--- config.mk ---
export PLATFORM = asap7
export DESIGN_NAME = uart_debug_bridge
export DESIGN_NICKNAME = d
export VERILOG_FILES = /design/src/rtl/uart_debug_bridge.sv
export SDC_FILE = /design/constraint.sdc
export NUM_CORES = 1
export LEC_CHECK = 0
export ABC_AREA = 1
export BUFFER_PORTS_ARGS = -buffer_cell BUFx2_ASAP7_75t_R
export CAP_MARGIN = 10
export CORE_MARGIN = 2.5
export CORE_UTILIZATION = 45
export CORNER = BC
export CTS_BUF_LIST = BUFx8_ASAP7_75t_R
export CTS_CLUSTER_DIAMETER = 10
export DETAILED_ROUTE_END_ITERATION = 10
export PLACE_DENSITY = 0.71
export SYNTH_ARGS = -nofsm -noshare
export SYNTH_HDL_FRONTEND = slang
export SYNTH_SLANG_ARGS = --single-unit
--- constraint.sdc ---
# times in ps, capacitances in fF
create_clock -name clk -period 300 [get_ports clk]
set_input_delay 0 -clock clk [delete_from_list [all_inputs] [get_ports clk]]
set_output_delay 0 -clock clk [all_outputs]
set_load 10 [all_outputs]
--- src/rtl/uart_debug_bridge.sv ---
// UART debug responder: W/R/H/G command frames to a single-word memory bus.
// Optional trailing XOR checksum on W/R frames: `define DEBUG_BRIDGE_CHECKSUM_EN.
module uart_debug_bridge #(
  parameter int unsigned TIMEOUT_CYCLES = 1_000_000,
  parameter int unsigned READ_LATENCY   = 1
) (
  input  logic        clk,
  input  logic        reset,
  input  logic [7:0]  in_rx_data,
  input  logic        in_rx_valid,
  output logic        out_rx_ack,
  output logic        out_tx_en,
  output logic [7:0]  out_tx_data,
  input  logic        in_tx_active,
  input  logic        in_tx_done,
  output logic [31:0] out_mem_address,
  output logic        out_mem_write_en,
  output logic [31:0] out_mem_write_data,
  input  logic [31:0] in_mem_read_data,
  output logic        out_cpu_hold,
  output logic        out_busy
);

  localparam int unsigned TW = $clog2(TIMEOUT_CYCLES + 1);
  localparam int unsigned LW = $clog2(READ_LATENCY + 1) + 1;
  localparam logic [TW-1:0] TMO_LAST = TW'(TIMEOUT_CYCLES - 1);
  localparam logic [LW-1:0] LAT_LAST = LW'(READ_LATENCY);

  localparam logic [7:0] CMD_W = 8'h57;
  localparam logic [7:0] CMD_R = 8'h52;
  localparam logic [7:0] CMD_H = 8'h48;
  localparam logic [7:0] CMD_G = 8'h47;
  localparam logic [7:0] ACK   = 8'h06;
  localparam logic [7:0] NAK   = 8'h15;

  typedef enum logic [2:0] {
    IDLE,
    RX_ADDR,
    RX_DATA,
`ifdef DEBUG_BRIDGE_CHECKSUM_EN
    RX_CSUM,
`endif
    MEM_WRITE,
    MEM_READ,
    TX_LOAD,
    TX_WAIT
  } state_e;

  state_e        state_q, state_d;
  logic [1:0]    cnt_q, cnt_d;
  logic [1:0]    guard_q, guard_d;
  logic [31:0]   addr_q, addr_d;
  logic [31:0]   data_q, data_d;
  logic [31:0]   maddr_q, maddr_d;
  logic [31:0]   rsp_q, rsp_d;
  logic [2:0]    nrsp_q, nrsp_d;
  logic [TW-1:0] tmo_q, tmo_d;
  logic [LW-1:0] lat_q, lat_d;
  logic [7:0]    txd_q, txd_d;
  logic          txen_q, txen_d;
  logic          ack_q, ack_d;
  logic          hold_q, hold_d;
  logic          is_wr_q, is_wr_d;
  logic          rx_st;
  logic          cap;
`ifdef DEBUG_BRIDGE_CHECKSUM_EN
  logic [7:0]    csum_q, csum_d;
`endif

  always_comb begin
    rx_st = (state_q == IDLE) || (state_q == RX_ADDR) ||
            (state_q == RX_DATA);
`ifdef DEBUG_BRIDGE_CHECKSUM_EN
    rx_st = rx_st || (state_q == RX_CSUM);
`endif
    cap = in_rx_valid && (guard_q == 2'd0) && rx_st;
  end

  always_comb begin
    state_d = state_q;
    cnt_d   = cnt_q;
    addr_d  = addr_q;
    data_d  = data_q;
    maddr_d = maddr_q;
    rsp_d   = rsp_q;
    nrsp_d  = nrsp_q;
    tmo_d   = tmo_q;
    lat_d   = lat_q;
    txd_d   = txd_q;
    hold_d  = hold_q;
    is_wr_d = is_wr_q;
    txen_d  = 1'b0;
    ack_d   = 1'b0;
    guard_d = (guard_q == 2'd0) ? 2'd0 : guard_q - 2'd1;
`ifdef DEBUG_BRIDGE_CHECKSUM_EN
    csum_d  = csum_q;
`endif

    // Captured byte: ack next cycle, then ignore rx_valid for two cycles
    if (cap) begin
      ack_d   = 1'b1;
      guard_d = 2'd2;
      tmo_d   = '0;
`ifdef DEBUG_BRIDGE_CHECKSUM_EN
      csum_d  = csum_q ^ in_rx_data;
`endif
    end

    case (state_q)
      IDLE: begin
        if (cap) begin
          nrsp_d = 3'd1;
          case (in_rx_data)
            CMD_W: begin
              is_wr_d = 1'b1;
              state_d = RX_ADDR;
            end
            CMD_R: begin
              is_wr_d = 1'b0;
              state_d = RX_ADDR;
            end
            CMD_H: begin
              hold_d  = 1'b1;
              rsp_d   = {24'h0, ACK};
              state_d = TX_LOAD;
            end
            CMD_G: begin
              hold_d  = 1'b0;
              rsp_d   = {24'h0, ACK};
              state_d = TX_LOAD;
            end
            default: begin
              rsp_d   = {24'h0, NAK};
              state_d = TX_LOAD;
            end
          endcase
        end
      end
      RX_ADDR: begin
        if (cap) begin
          addr_d = {in_rx_data, addr_q[31:8]};
          cnt_d  = cnt_q + 2'd1;
          if (cnt_q == 2'd3) begin
            maddr_d = addr_d;
            lat_d   = '0;
            if (is_wr_q) state_d = RX_DATA;
`ifdef DEBUG_BRIDGE_CHECKSUM_EN
            else         state_d = RX_CSUM;
`else
            else         state_d = MEM_READ;
`endif
          end
        end else if (tmo_q == TMO_LAST) begin
          state_d = IDLE;
        end else begin
          tmo_d = tmo_q + TW'(1);
        end
      end
      RX_DATA: begin
        if (cap) begin
          data_d = {in_rx_data, data_q[31:8]};
          cnt_d  = cnt_q + 2'd1;
          if (cnt_q == 2'd3) begin
`ifdef DEBUG_BRIDGE_CHECKSUM_EN
            state_d = RX_CSUM;
`else
            state_d = MEM_WRITE;
`endif
          end
        end else if (tmo_q == TMO_LAST) begin
          state_d = IDLE;
        end else begin
          tmo_d = tmo_q + TW'(1);
        end
      end
`ifdef DEBUG_BRIDGE_CHECKSUM_EN
      RX_CSUM: begin
        if (cap) begin
          if (in_rx_data == csum_q) begin
            state_d = is_wr_q ? MEM_WRITE : MEM_READ;
          end else begin
            rsp_d   = {24'h0, NAK};
            nrsp_d  = 3'd1;
            state_d = TX_LOAD;
          end
        end else if (tmo_q == TMO_LAST) begin
          state_d = IDLE;
        end else begin
          tmo_d = tmo_q + TW'(1);
        end
      end
`endif
      MEM_WRITE: begin
        rsp_d   = {24'h0, ACK};
        nrsp_d  = 3'd1;
        state_d = TX_LOAD;
      end
      MEM_READ: begin
        // Address has been stable since entry; sample once latency elapsed
        if (lat_q == LAT_LAST) begin
          rsp_d   = in_mem_read_data;
          nrsp_d  = 3'd4;
          state_d = TX_LOAD;
        end else begin
          lat_d = lat_q + LW'(1);
        end
      end
      TX_LOAD: begin
        if (!in_tx_active) begin
          txen_d  = 1'b1;
          txd_d   = rsp_q[7:0];
          state_d = TX_WAIT;
        end
      end
      TX_WAIT: begin
        if (in_tx_done) begin
          rsp_d  = {8'h0, rsp_q[31:8]};
          nrsp_d = nrsp_q - 3'd1;
          state_d = (nrsp_q == 3'd1) ? IDLE : TX_LOAD;
        end
      end
      default: state_d = IDLE;
    endcase

    if (state_d == IDLE) begin
      cnt_d  = '0;
      addr_d = '0;
      data_d = '0;
      tmo_d  = '0;
`ifdef DEBUG_BRIDGE_CHECKSUM_EN
      csum_d = '0;
`endif
    end
  end

  always_ff @(posedge clk) begin
    if (reset) begin
      state_q <= IDLE;
      cnt_q   <= '0;
      guard_q <= '0;
      addr_q  <= '0;
      data_q  <= '0;
      maddr_q <= '0;
      rsp_q   <= '0;
      nrsp_q  <= '0;
      tmo_q   <= '0;
      lat_q   <= '0;
      txd_q   <= '0;
      txen_q  <= 1'b0;
      ack_q   <= 1'b0;
      hold_q  <= 1'b0;
      is_wr_q <= 1'b0;
`ifdef DEBUG_BRIDGE_CHECKSUM_EN
      csum_q  <= '0;
`endif
    end else begin
      state_q <= state_d;
      cnt_q   <= cnt_d;
      guard_q <= guard_d;
      addr_q  <= addr_d;
      data_q  <= data_d;
      maddr_q <= maddr_d;
      rsp_q   <= rsp_d;
      nrsp_q  <= nrsp_d;
      tmo_q   <= tmo_d;
      lat_q   <= lat_d;
      txd_q   <= txd_d;
      txen_q  <= txen_d;
      ack_q   <= ack_d;
      hold_q  <= hold_d;
      is_wr_q <= is_wr_d;
`ifdef DEBUG_BRIDGE_CHECKSUM_EN
      csum_q  <= csum_d;
`endif
    end
  end

  assign out_rx_ack         = ack_q;
  assign out_tx_en          = txen_q;
  assign out_tx_data        = txd_q;
  assign out_mem_address    = maddr_q;
  assign out_mem_write_en   = (state_q == MEM_WRITE);
  assign out_mem_write_data = data_q;
  assign out_cpu_hold       = hold_q;
  assign out_busy           = (state_q != IDLE);

endmodule

Yosys cells after proc, flatten, opt, wreduce, memory -nomap -nowiden
Cells that the tools add are included.
- multiplexer cells: 36
- eq/ne operators: 21
- reduce and logical (&&, ||, !) cells: 28
- bitwise operators: 2
- add/subtract/negate cells: 5
- operators with widths (cell ; number):
    case mux 32 bit (4 select lines) ; 1
    two-way mux 32 bit ; 3
    two-way mux 20 bit ; 4
    case mux 32 bit (2 select lines) ; 1
    two-way mux 3 bit ; 15
    equality test 8 x 7 -> 1 bit (second input constant) ; 4
    case mux 3 bit (7 select lines) ; 1
    adder 20 x 1 -> 20 bit (second input constant) ; 1
    equality test 20 bit (second input constant) ; 1
    inequality test 2 bit (second input constant) ; 6
    case mux 3 bit (4 select lines) ; 1
    two-way mux 2 bit ; 5
    OR reduction 2 bit ; 5
    equality test 3 bit (second input constant) ; 3
    AND reduction 3 bit ; 3
    AND reduction 2 bit ; 4
    AND reduction 4 bit ; 2
    equality test 3 x 1 -> 1 bit (second input constant) ; 2
    equality test 3 x 2 -> 1 bit (second input constant) ; 2
    logical NOT 3 bit ; 2
    nonzero test 2 bit ; 3
    AND reduction 5 bit ; 1
    adder 2 x 1 -> 2 bit (second input constant) ; 2
    case mux 1 bit (2 select lines) ; 2
    other kinds (14) ; 18
- input bits: 45
- bits in registers: 172
- word-level logic and storage cells: 108
- output and inout bits: 77

Longest topological paths before layout
Gate-level depths: netlist (run 1).
- word-level depth: 8
- depth in mapped cells: 12
- gate-level depth less buffers: 10

Worst setup path before layout (run 1)
OpenSTA, ideal clock, no wires.
- kind: flip-flop to flip-flop
- start point: register state_q[1]
- end point: register rsp_q[23]
- data arrival time: 247.3 ps
- required time: 284.9 ps
- stages on the path, launching flop included: 12
- path buffers: 2
- library setup time: 15.1 ps
- slack: 37.6 ps
- period minus slack after synthesis: 262.4 ps
- cell sequence: DFFHQNx1 > INVx1 > AND3x1 > BUFx3 > NOR2x1 > NAND2x1 > OAI21x1 > NOR2x2 > AND2x4 > BUFx3 > AOI21x1 > OA21x2
- elaborated cells on any way between the ends: 16
- those cells by class: 9 x eq/ne; 1 x mux; 6 x reduce/logical
- RTL lines (item ; RTL line ; RTL):
    start: declaration ; 49 ; state_e state_q, state_d;
    start signal: assignment ; 257 ; state_q <= state_d;
    equality test 3 x 2 -> 1 bit (*) ; - ;
    net out_mem_write_en ; 17 ; output logic out_mem_write_en,
    nonzero test 4 bit (no source line) ; - ;
    AND reduction 5 bit (no source line) ; - ;
    end signal: assignment ; 263 ; rsp_q <= rsp_d;
    end: declaration ; 55 ; logic [31:0] rsp_q, rsp_d;
Mark *: on every way through the listed nets, which the timed path passes. The rest lies on a longest branch.
A chain may end at the register's enable or synchronous reset.

Final worst setup path (run 1)
- start point: register state_q[2]
- end point: register rsp_q[29]
- longest elaborated chain between the ends: 6
- elaborated cells on any way between the ends: 16
- those cells by class: 9 x eq/ne; 1 x mux; 6 x reduce/logical
- RTL lines (item ; RTL line ; RTL):
    equality test 3 x 1 -> 1 bit / logical NOT 3 bit (equally long branches) ; 71, 109 ;
    logical OR 1 bit (2 in a row) ; 71 ; rx_st = (state_q == IDLE) || (state_q == RX_ADDR) ||
    logical AND 1 bit ; 76 ; cap = in_rx_valid && (guard_q == 2'd0) && rx_st;
    inequality test 2 bit (no source line) ; - ;
    AND reduction 5 bit (no source line) ; - ;
Parallel ways exist; a longest one is shown, timed or not.

==> impl_metrics.csv, run 1 <==
group,metric,value,unit
final_layout,multi_input_area,63.2,sq um
die,start_util,46.3,%
setup_path,arrival,334,ps
routing,first_pass_iters,4,
clocking,cts_tree,"done",
placement,io_buffers,121,
routing,drtAntennaViolNets,0,
power_and_ir_drop,powerDensity,14200,nW/um^2
synthesis,ys_seq_area_share,38.5,%
routing,viasPerCell,6.35,
power_and_ir_drop,peakVddDrop,6.29,mV
global_route,grt_max_degree,58,
routing,wl_m4,200,um
clocking,insertion_delay,50,ps
clocking,cts_setup_buffers,0,
global_route,groute.usage.overall,6.72,%
sta,relSlewSlack,66.7,%
final_layout,drive_gt1_share,38.9,%
hold_path,hold_path.class,"input pin to register",
routing,drc_errors,0,
sta,fin_worst_skew,4.22,ps
setup_path,crit_type,"register to register",
setup_path,required,342,ps
setup_path,crit_slowest_cell,"DFFHQNx1",
synthesis,ys_types,32,
status,outcome,"complete, no violations",
synthesis,syn_inst,1017,
placement,dp_hpwl,1840,um
die,die_w,21.6,um
routing,wl_per_cell,1.88,um
clocking,clock_path_buffers,2,
setup_path,path_cells,"INVx3 -> AND3x1 -> INVx2 -> NAND2x1 -> OAI21x1 -> NOR2x2 -> AND2x4 -> BUFx3 -> OAI21x1 -> AOI21x1 -> BUFx2",
clocking,cts_buffers,17,
final_layout,final_nets,1295,
synthesis,netlist_area,124,sq um
sta,hold_ws,2.39,ps
global_route,use_m2,14.9,%
synthesis,synth_warnings,1,
global_route,overflow,0,
placement,place_congestion,0.552,
sta,layout_setup_ws,8.63,ps
sta,finalHoldViolations,0,
final_layout,antennaDiodeCount,0,
die,dieArea,468,sq um
clocking,path_clk_slew,16,ps
final_layout,final-seq-area,47.8,sq um
routing,vias,8786,
sta,rsz0062_at_grt,"false",
sta,final_max_slew_viol_count,0,
setup_path,max_stage_delay,57,ps
global_route,use_m4,2.16,%
setup_path,cp_max_fo,20,
routing,wl_m2,1030,um
global_route,grt_pass1_wl,4080,um
setup_path,cp_top_family,"simple AND/OR/NAND/NOR gates",
setup_path,path_buf_inv,4,
die,ioPinCount,122,
sta,fin_setup_tns,0,ps
sta,post-route-period-util,97.1,%
routing,wl_m3,1290,um
sta,period_needed,291,ps
clocking,clkSinkCount,164,
synthesis,postSynthAreaPerCell,0.122,sq um
routing,drt_iter0_drc,162,
global_route,grt_pass1_vias,8049,
setup_path,path_common_cell,"OAI21x1",
synthesis,syn-num-nets,1062,
synthesis,synth_seq_cells,164,
sta,fmax,3430,MHz
clocking,htree_levels,4,
sta,setup-violations-final,0,
routing,wl,2610,um
die,die_y,21.6,um
power_and_ir_drop,power.leakage,0.0964,uW
flow_run,drv_cap,0,
global_route,use_m3,13.8,%
clocking,cts-root-buf,"BUFx8",
final_layout,area_growth,20.0,%
placement,dp_slack,24.7,ps
die,core_region_area,269,sq um
setup_path,startpoint_type,"register",
sta,worstMarginPinSlew,106,ps
global_route,grt-busiest-layer,"M2",
setup_path,critPathCaptureType,"register",
final_layout,n_fill_cell,1375,
die,rows,60,
-- cell usage in the layout (no fill, tap or decap), types with 2 or more instances in the layout --
master / n
INVx2: 4
NOR2x2: 21
DFFHQNx1: 164
AOI211x1: 2
BUFx8: 17
CKINVDCx6p67: 3
AO32x1: 3
NOR2x1: 116
XOR2x2: 11
NAND2x1: 117
INVx4: 3
AND2x2: 21
INVx1: 177
BUFx3: 15
INVx8: 2
AND2x4: 2
AND3x1: 33
OA211x2: 41
AOI21x1: 49
NAND2x2: 2
CKINVDCx5p33: 2
AND4x1: 7
OA21x2: 81
INVx6: 3
NAND3x1: 13
BUFx2: 250
OAI21x1: 26
AOI22x1: 20
NOR3x1: 4
AO21x1: 38
BUFx6f: 10
-- power by group --
part	internal, uW	total [uW]	switching [uW]
sequential	912	937	25.2
clock	301	676	375
combinational	201	509	308
total	1410	2120	709
-- worst paths after layout --
path / startpoint / to / slack, ps / cells past startpoint
worst min register to register: out_cpu_hold / out_cpu_hold / 36 / 1
worst max-delay path: state_q[2] / rsp_q[29] / 9 / 11
worst min-delay path: in_rx_data[5] / addr_q[29] / 2 / 5
worst max register to register: state_q[2] / rsp_q[29] / 9 / 11
-- layout make-up --
class | count | share of cell area [%]
Clock buffer | 17 | 1.99
Sequential cell | 164 | 32.0
Multi-Input combinational cell | 611 | 42.3
Timing Repair Buffer | 275 | 14.1
Tap cell | 120 | 2.35
Clock inverter | 15 | 1.85
Inverter | 181 | 5.35
-- synthesized netlist by cell type (all sizes together) --
master | instances | share of area (%)
AND2 | 23 | 1.7
AND3 | 33 | 2.3
AND4 | 7 | 0.57
AO21 | 38 | 2.7
AO221 | 1 | 0.12
AO32 | 3 | 0.28
AOI21 | 49 | 4.6
AOI211 | 2 | 0.28
AOI22 | 20 | 2.3
BUF | 61 | 4.4
DFFHQN | 164 | 38
INV | 181 | 6.4
NAND2 | 119 | 8.4
NAND3 | 13 | 1.7
NOR2 | 137 | 11
NOR3 | 4 | 0.52
OA21 | 81 | 6.6
OA211 | 41 | 3.8
OAI21 | 26 | 2.4
OAI22 | 1 | 0.12
OR2 | 1 | 0.070
OR4 | 1 | 0.082
XOR2 | 11 | 1.4
-- through the flow --
stage	std cells	total power, uW	instance area [sq um]	utilization [%]
floorplan	1017	1380	124	-
global placement	1222	1420	134	49.9
detailed placement	1222	1420	134	49.9
CTS	1383	2130	149	55.6
global route	1383	2180	149	55.6
finish	1383	2120	149	55.6
-- state kept, by name, indices dropped and copies added, names as in the netlist, 3 cells and up --
signal / cells
out_mem_address: 32
out_mem_write_data: 32
rsp_q: 32
addr_q: 24
tmo_q: 20
out_tx_data: 8
nrsp_q: 3
state_q: 3
-- worst min-delay path, cell delays in order --
cell and delay, ps:
BUFx2 10, BUFx2 14, INVx1 13, OA21x2 18
NOR2x1 7
-- metal layers --
layer	share of wire, %	vias up
M7	0	-
M6	0	0
M5	3.1	0
M4	7.7	84
M3	49	345
M2	40	4671
M1	-	3686
-- what timing repair did --
| action | in CTS | in global routing |
|---|---|---|
| hold buffers | 129 | 0 |
| hold endpoints to repair | 62 | 0 |
| gates resized for setup | 0 | 0 |
-- cells by family after synthesis --
family | Yosys count | share of synthesized area, %
simple gates | 338 | 25.9
compound gates | 262 | 23.3
xor+xnor | 11 | 1.42
flops | 164 | 38.5
buf+inv | 242 | 10.8
Note: power is estimated with default switching activity, not from simulation.
==> inputs of run 2 (changes only) <==
- ABC_AREA: 1 -> default
- ABC_CLOCK_PERIOD_IN_PS: default -> 300
- BUFFER_PORTS_ARGS: -buffer_cell BUFx2_ASAP7_75t_R -> default
- DONT_BUFFER_PORTS: default -> 1
- PLACE_DENSITY: 0.71 -> 0.67
==> run 2 against run 1 <==
Against the previous run:
- via count is 9.8% lower
- sequential power rose by 1%
- hold slack barely moved
- clock power shrank 4.3%
- area after synthesis is 12% lower
- critical path depth down 2
- combinational power decreased by 20%
- critical path type unchanged
==> impl_metrics.csv, run 2 <==
group,metric,value,unit
status,outcome,"complete, no violations",
setup_path,required,346,ps
synthesis,ys_seq_area_share,43.9,%
setup_path,crit_type,"register to register",
synthesis,postSynthAreaPerCell,0.126,sq um
hold_path,hold_path.class,"input pin to register",
synthesis,yosys.area.top_type_share,43.9,%
die,ioPinCount,122,
final_layout,drive_gt1_share,36.2,%
power_and_ir_drop,p_seq_share,47.4,%
die,rows,56,
sta,relSlewSlack,46.9,%
synthesis,synth_warnings,1,
sta,rsz0062_at_grt,"false",
placement,dp_cells,934,
clocking,cts-root-buf,"BUFx8",
power_and_ir_drop,peakVddDrop,5.41,mV
clocking,path_clk_slew,15,ps
setup_path,startpoint_type,"register",
setup_path,r2r_cells,9,
routing,wl_m4,264,um
setup_path,cp_max_fo,32,
routing,wl_m3,1070,um
die,core_region_area,234,sq um
routing,viasPerCell,7.23,
clocking,cts_tree,"done",
routing,drt_iter0_drc,237,
routing,wl,2360,um
synthesis,syn_inst,867,
sta,finalHoldViolations,0,
final_layout,layout.cells.non_filler,1097,
routing,wl_per_cell,2.15,um
placement,dp_hpwl,1510,um
placement,place_congestion,0.515,
final_layout,final_nets,1018,
synthesis,syn-num-nets,912,
setup_path,arrival,326,ps
die,die_w,20.6,um
die,dieArea,422,sq um
synthesis,yosysTopAreaCell,"DFFHQNx1",
sta,post-route-period-util,93.5,%
setup_path,rr_startpoint,"state_q[1]",
clocking,cts_resized,0,
clocking,htree_levels,4,
final_layout,antennaDiodeCount,0,
clocking,clock_path_buffers,2,
routing,wl_m2,950,um
sta,fin_setup_tns,0,ps
hold_path,hold_start,"in_rx_valid",
power_and_ir_drop,p_sw_share,30.8,%
sta,hold_ws,2.35,ps
synthesis,ys_top_cells_by_count,"DFFHQNx1, INVx1, OA211x2",
final_layout,n_fill_cell,1177,
power_and_ir_drop,power_frac_clock,32.4,%
global_route,groute.usage.overall,6.55,%
hold_path,hold_depth,4,
sta,worstMarginPinSlew,170,ps
synthesis,ys_types,29,
clocking,insertion_delay,50,ps
flow_run,drv_cap,0,
routing,drtAntennaViolNets,0,
sta,period_needed,280,ps
hold_path,hold_end,"cnt_q[0]",
sta,fmax,3570,MHz
synthesis,yosys-top-cells-area,"DFFHQNx1, OA211x2, AO21x1",
synthesis,synth_seq_cells,164,
power_and_ir_drop,power.leakage,0.0784,uW
final_layout,area_growth,14.3,%
final_layout,layout_common_cells,"DFFHQNx1, INVx1, BUFx2, OA211x2, AO21x1",
routing,first_pass_iters,4,
synthesis,netlist_area,109,sq um
global_route,grt_max_degree,65,
die,die_y,20.6,um
sta,fin_worst_skew,5.30,ps
power_and_ir_drop,p_int,1380,uW
setup_path,regToRegSetupSlack,20,ps
global_route,overflow,0,
power_and_ir_drop,combPwrFrac,20.2,%
synthesis,synthMostInstantiatedCell,"DFFHQNx1",
clocking,clkSinkCount,164,
routing,drc_errors,0,
power_and_ir_drop,powerDensity,16100,nW/um^2
global_route,grt_pass1_wl,3680,um
setup_path,critPathCaptureType,"register",
power_and_ir_drop,p_sw,615,uW
die,start_util,46.5,%
clocking,cts_buffers,17,
routing,vias,7927,
power_and_ir_drop,power,2000,uW
global_route,grt_pass1_vias,7114,
placement,io_buffers,0,
final_layout,final_common_cell,"DFFHQNx1",
sta,setup-violations-final,0,
synthesis,ys.flop_type,"DFFHQNx1",
sta,final_max_slew_viol_count,0,
setup_path,reg2reg_to,"out_mem_write_data[29]",
synthesis,ys_async_sr_fraction,0,%
==> run 2: worst max-delay path by stage <==
stage                                        end  slack, ps  cells past startpoint        from
after global placement     out_mem_write_data[1]         38                      8  state_q[1]
after floorplan                        rsp_q[19]         37                     10  state_q[1]
final                     out_mem_write_data[29]         20                      9  state_q[1]
after CTS                 out_mem_write_data[24]         24                      9  state_q[1]
after global routing      out_mem_write_data[29]         10                      9  state_q[1]
after detailed placement  out_mem_write_data[17]         37                      8  state_q[1]
==> run 2: kinds of logic after synthesis <==
group / share of synthesized area, %
AO/OA/AOI/OAI: 24.5
XOR/XNOR: 1.47
buffers and inverters: 10.1
flip-flops: 43.9
AND/OR/NAND/NOR: 20.0
==> run 2: final cells by class <==
| type | count | area [sq um] | share of cell area (%) |
|---|---|---|---|
| Timing Repair Buffer | 151 | 11.5 | 9.21 |
| Clock buffer | 17 | 2.97 | 2.39 |
| Sequential cell | 164 | 47.8 | 38.5 |
| Multi-Input combinational cell | 497 | 50.1 | 40.2 |
| Inverter | 142 | 6.21 | 4.99 |
| Clock inverter | 14 | 2.60 | 2.09 |
| Tap cell | 112 | 3.27 | 2.63 |
==> run 2: routing by layer <==
metal  track usage [%]  share of wire, %
M2                14.7                40
M6                   0                 0
M4                3.32                11
M7                   0                 0
M5                1.77               3.1
M3                12.2                45
==> run 2: what timing repair did <==
action / in CTS / in global routing
endpoints found under the hold margin: 90 / 1
setup buffers: 0 / 0
hold buffers: 131 / 1
==> run 2: power groups by stage <==
stage | sequential (uW) | clock (uW) | combinational [uW]
floorplan | 971 | 0 | 340
global placement | 976 | 0 | 355
detailed placement | 976 | 0 | 356
CTS | 948 | 653 | 403
global route | 950 | 677 | 423
finish | 948 | 647 | 405
==> run 2: worst max-delay path: stages, from the launching register on <==
cell and delay (ps):
DFFHQNx2 65, AND3x1 35, NAND2x1 22, AND4x1 24
BUFx2 13, OA21x2 18, AOI21x1 11, BUFx3 28
OA211x2 38, BUFx2 14
==> run 2: stage by stage <==
step                      util (%)  worst slack, ps  instance area [sq um]
after global placement        46.6             38.3                    109
after detailed placement      46.6             37.4                    109
final                         53.1             19.6                    124
after CTS                     53.1             24.4                    124
after floorplan                  -             37.0                    109
after global routing          53.1             10.3                    124
==> inputs of run 3 (changes only) <==
- CORE_ASPECT_RATIO: default -> 0.75
==> run 3 against run 2 <==
Against the previous run:
- design area down 0.94%
- clock power up 2%
- critical path type unchanged
- core utilization is 0.97 points lower
- via count is 0.76% higher
- combinational power about the same
- sequential power hardly changed
- clock skew rose by 1.4 ps
- total power is 0.52% higher
==> impl_metrics.csv, run 3 (synthesis gave the netlist of run 2 again) <==
group,metric,value,unit
status,outcome,"complete, no violations",
global_route,grt_pass1_wl,3770,um
placement,place_congestion,0.551,
setup_path,arrival,336,ps
setup_path,crit_type,"register to register",
clocking,htree_levels,4,
global_route,grt_max_degree,54,
routing,drtAntennaViolNets,0,
global_route,overflow,0,
sta,post-route-period-util,96.7,%
die,start_util,46.0,%
final_layout,antennaDiodeCount,0,
final_layout,final_nets,1016,
setup_path,critPathCaptureType,"register",
power_and_ir_drop,p_seq_share,47.3,%
sta,worstMarginPinSlew,130,ps
power_and_ir_drop,power,2010,uW
sta,rsz0062_at_grt,"false",
sta,fin_worst_skew,6.67,ps
final_layout,layout_common_cells,"DFFHQNx1, INVx1, BUFx2, OA211x2, AO21x1",
setup_path,required,346,ps
routing,first_pass_iters,4,
routing,wl,2440,um
global_route,groute.usage.overall,6.86,%
die,dieArea,424,sq um
die,core_region_area,236,sq um
die,die_y,18.5,um
routing,drt_iter0_drc,238,
clocking,path_clk_slew,14,ps
sta,finalHoldViolations,0,
clocking,cts_setup_buffers,0,
setup_path,cp_max_fo,41,
routing,wl_m2,982,um
global_route,use_m4,3.25,%
final_layout,layout.cells.non_filler,1082,
sta,setup-violations-final,0,
clocking,insertion_delay,52,ps
final_layout,final_common_cell,"DFFHQNx1",
setup_path,path_cells,"OR4x1 -> NOR3x1 -> AND3x1 -> AO21x1 -> OA21x2 -> AOI21x1 -> BUFx3 -> OA211x2 -> BUFx2",
final_layout,n_fill_cell,1182,
power_and_ir_drop,powerDensity,16300,nW/um^2
clocking,cts_buffers,17,
routing,wl_per_cell,2.25,um
placement,io_buffers,0,
clocking,clock_path_buffers,2,
die,ioPinCount,122,
global_route,grt_pass1_vias,7177,
sta,fmax,3450,MHz
routing,viasPerCell,7.38,
flow_run,drv_cap,0,
placement,dp_cells,920,
placement,dp_hpwl,1610,um
routing,vias,7987,
sta,relSlewSlack,59.3,%
final_layout,drive_gt1_share,36.2,%
sta,final_max_slew_viol_count,0,
power_and_ir_drop,p_int,1430,uW
setup_path,crit_slowest_cell,"DFFHQNx1",
global_route,use_m2,15.4,%
final_layout,area_growth,13.2,%
power_and_ir_drop,power_frac_clock,32.7,%
clocking,cts_resized,0,
sta,fin_setup_tns,0,ps
clocking,cts_tree,"done",
power_and_ir_drop,p_sw_share,29.0,%
power_and_ir_drop,peakVddDrop,5.35,mV
power_and_ir_drop,p_sw,583,uW
routing,wl_m3,1090,um
clocking,clkSinkCount,164,
clocking,cts-root-buf,"BUFx8",
die,die_w,23.0,um
hold_path,hold_path.class,"input pin to register",
power_and_ir_drop,combPwrFrac,20.0,%
setup_path,max_stage_delay,50,ps
routing,wl_m4,250,um
routing,drc_errors,0,
die,rows,49,
power_and_ir_drop,power.leakage,0.0790,uW
sta,period_needed,290,ps
global_route,grt-busiest-layer,"M2",
global_route,use_m3,12.7,%
setup_path,startpoint_type,"register",
==> run 3: power groups by stage <==
stage	combinational, uW	clock [uW]	sequential (uW)
2_1_floorplan	340	0	971
3_3_place_gp	355	0	978
3_5_place_dp	356	0	978
4_1_cts	400	665	951
5_1_grt	421	690	953
6_report	403	657	950
==> run 3: area by class of cell <==
class | instances | area, sq um | area share, %
timing repair buffer | 149 | 11.5 | 9.32
clock buffer | 21 | 3.67 | 2.98
sequential | 164 | 47.8 | 38.8
tap | 98 | 2.86 | 2.32
multi-input combinational | 497 | 50.1 | 40.6
clock inverter | 11 | 1.11 | 0.899
inverter | 142 | 6.21 | 5.04
==> run 3: worst paths after layout <==
path / startpoint / endpoint / slack [ps] / depth (start not counted)
worst max-delay path: tmo_q[3] / out_mem_write_data[28] / 10 / 9
worst min-delay path: in_tx_active / out_tx_en / 1 / 3
worst max register to register: tmo_q[3] / out_mem_write_data[28] / 10 / 9
worst min register to register: lat_q[1] / lat_q[1] / 37 / 1
==> run 3: through the flow <==
step	cell area, sq um	worst slack, ps	hold WS, ps	utilization, %
final	123	9.86	0.952	52.1
after global routing	123	1.25	0.146	52.1
after CTS	123	19.3	0.0909	52.1
after detailed placement	109	27.3	-0.333	46.1
after global placement	109	30.0	-0.440	46.1
after floorplan	109	37.0	11.1	-
==> run 3: worst max-delay path, delay by kind of cell, from the launching register on <==
| kind | cells | cell delay, ps |
|---|---|---|
| buf+inv | 2 | 46 |
| compound gates | 4 | 103 |
| flops | 1 | 50 |
| simple gates | 3 | 73 |
==> run 3: layer usage <==
layer / vias up / share of wire [%]
M7: - / 0
M6: 0 / 0
M5: 2 / 4.6
M4: 100 / 10
M3: 468 / 45
M2: 4281 / 40
M1: 3136 / -
==> run 3: repair_timing <==
item,CTS,global route
endpoints found under the setup margin,0,0
hold buffers,129,1
endpoints found under the hold margin,88,1
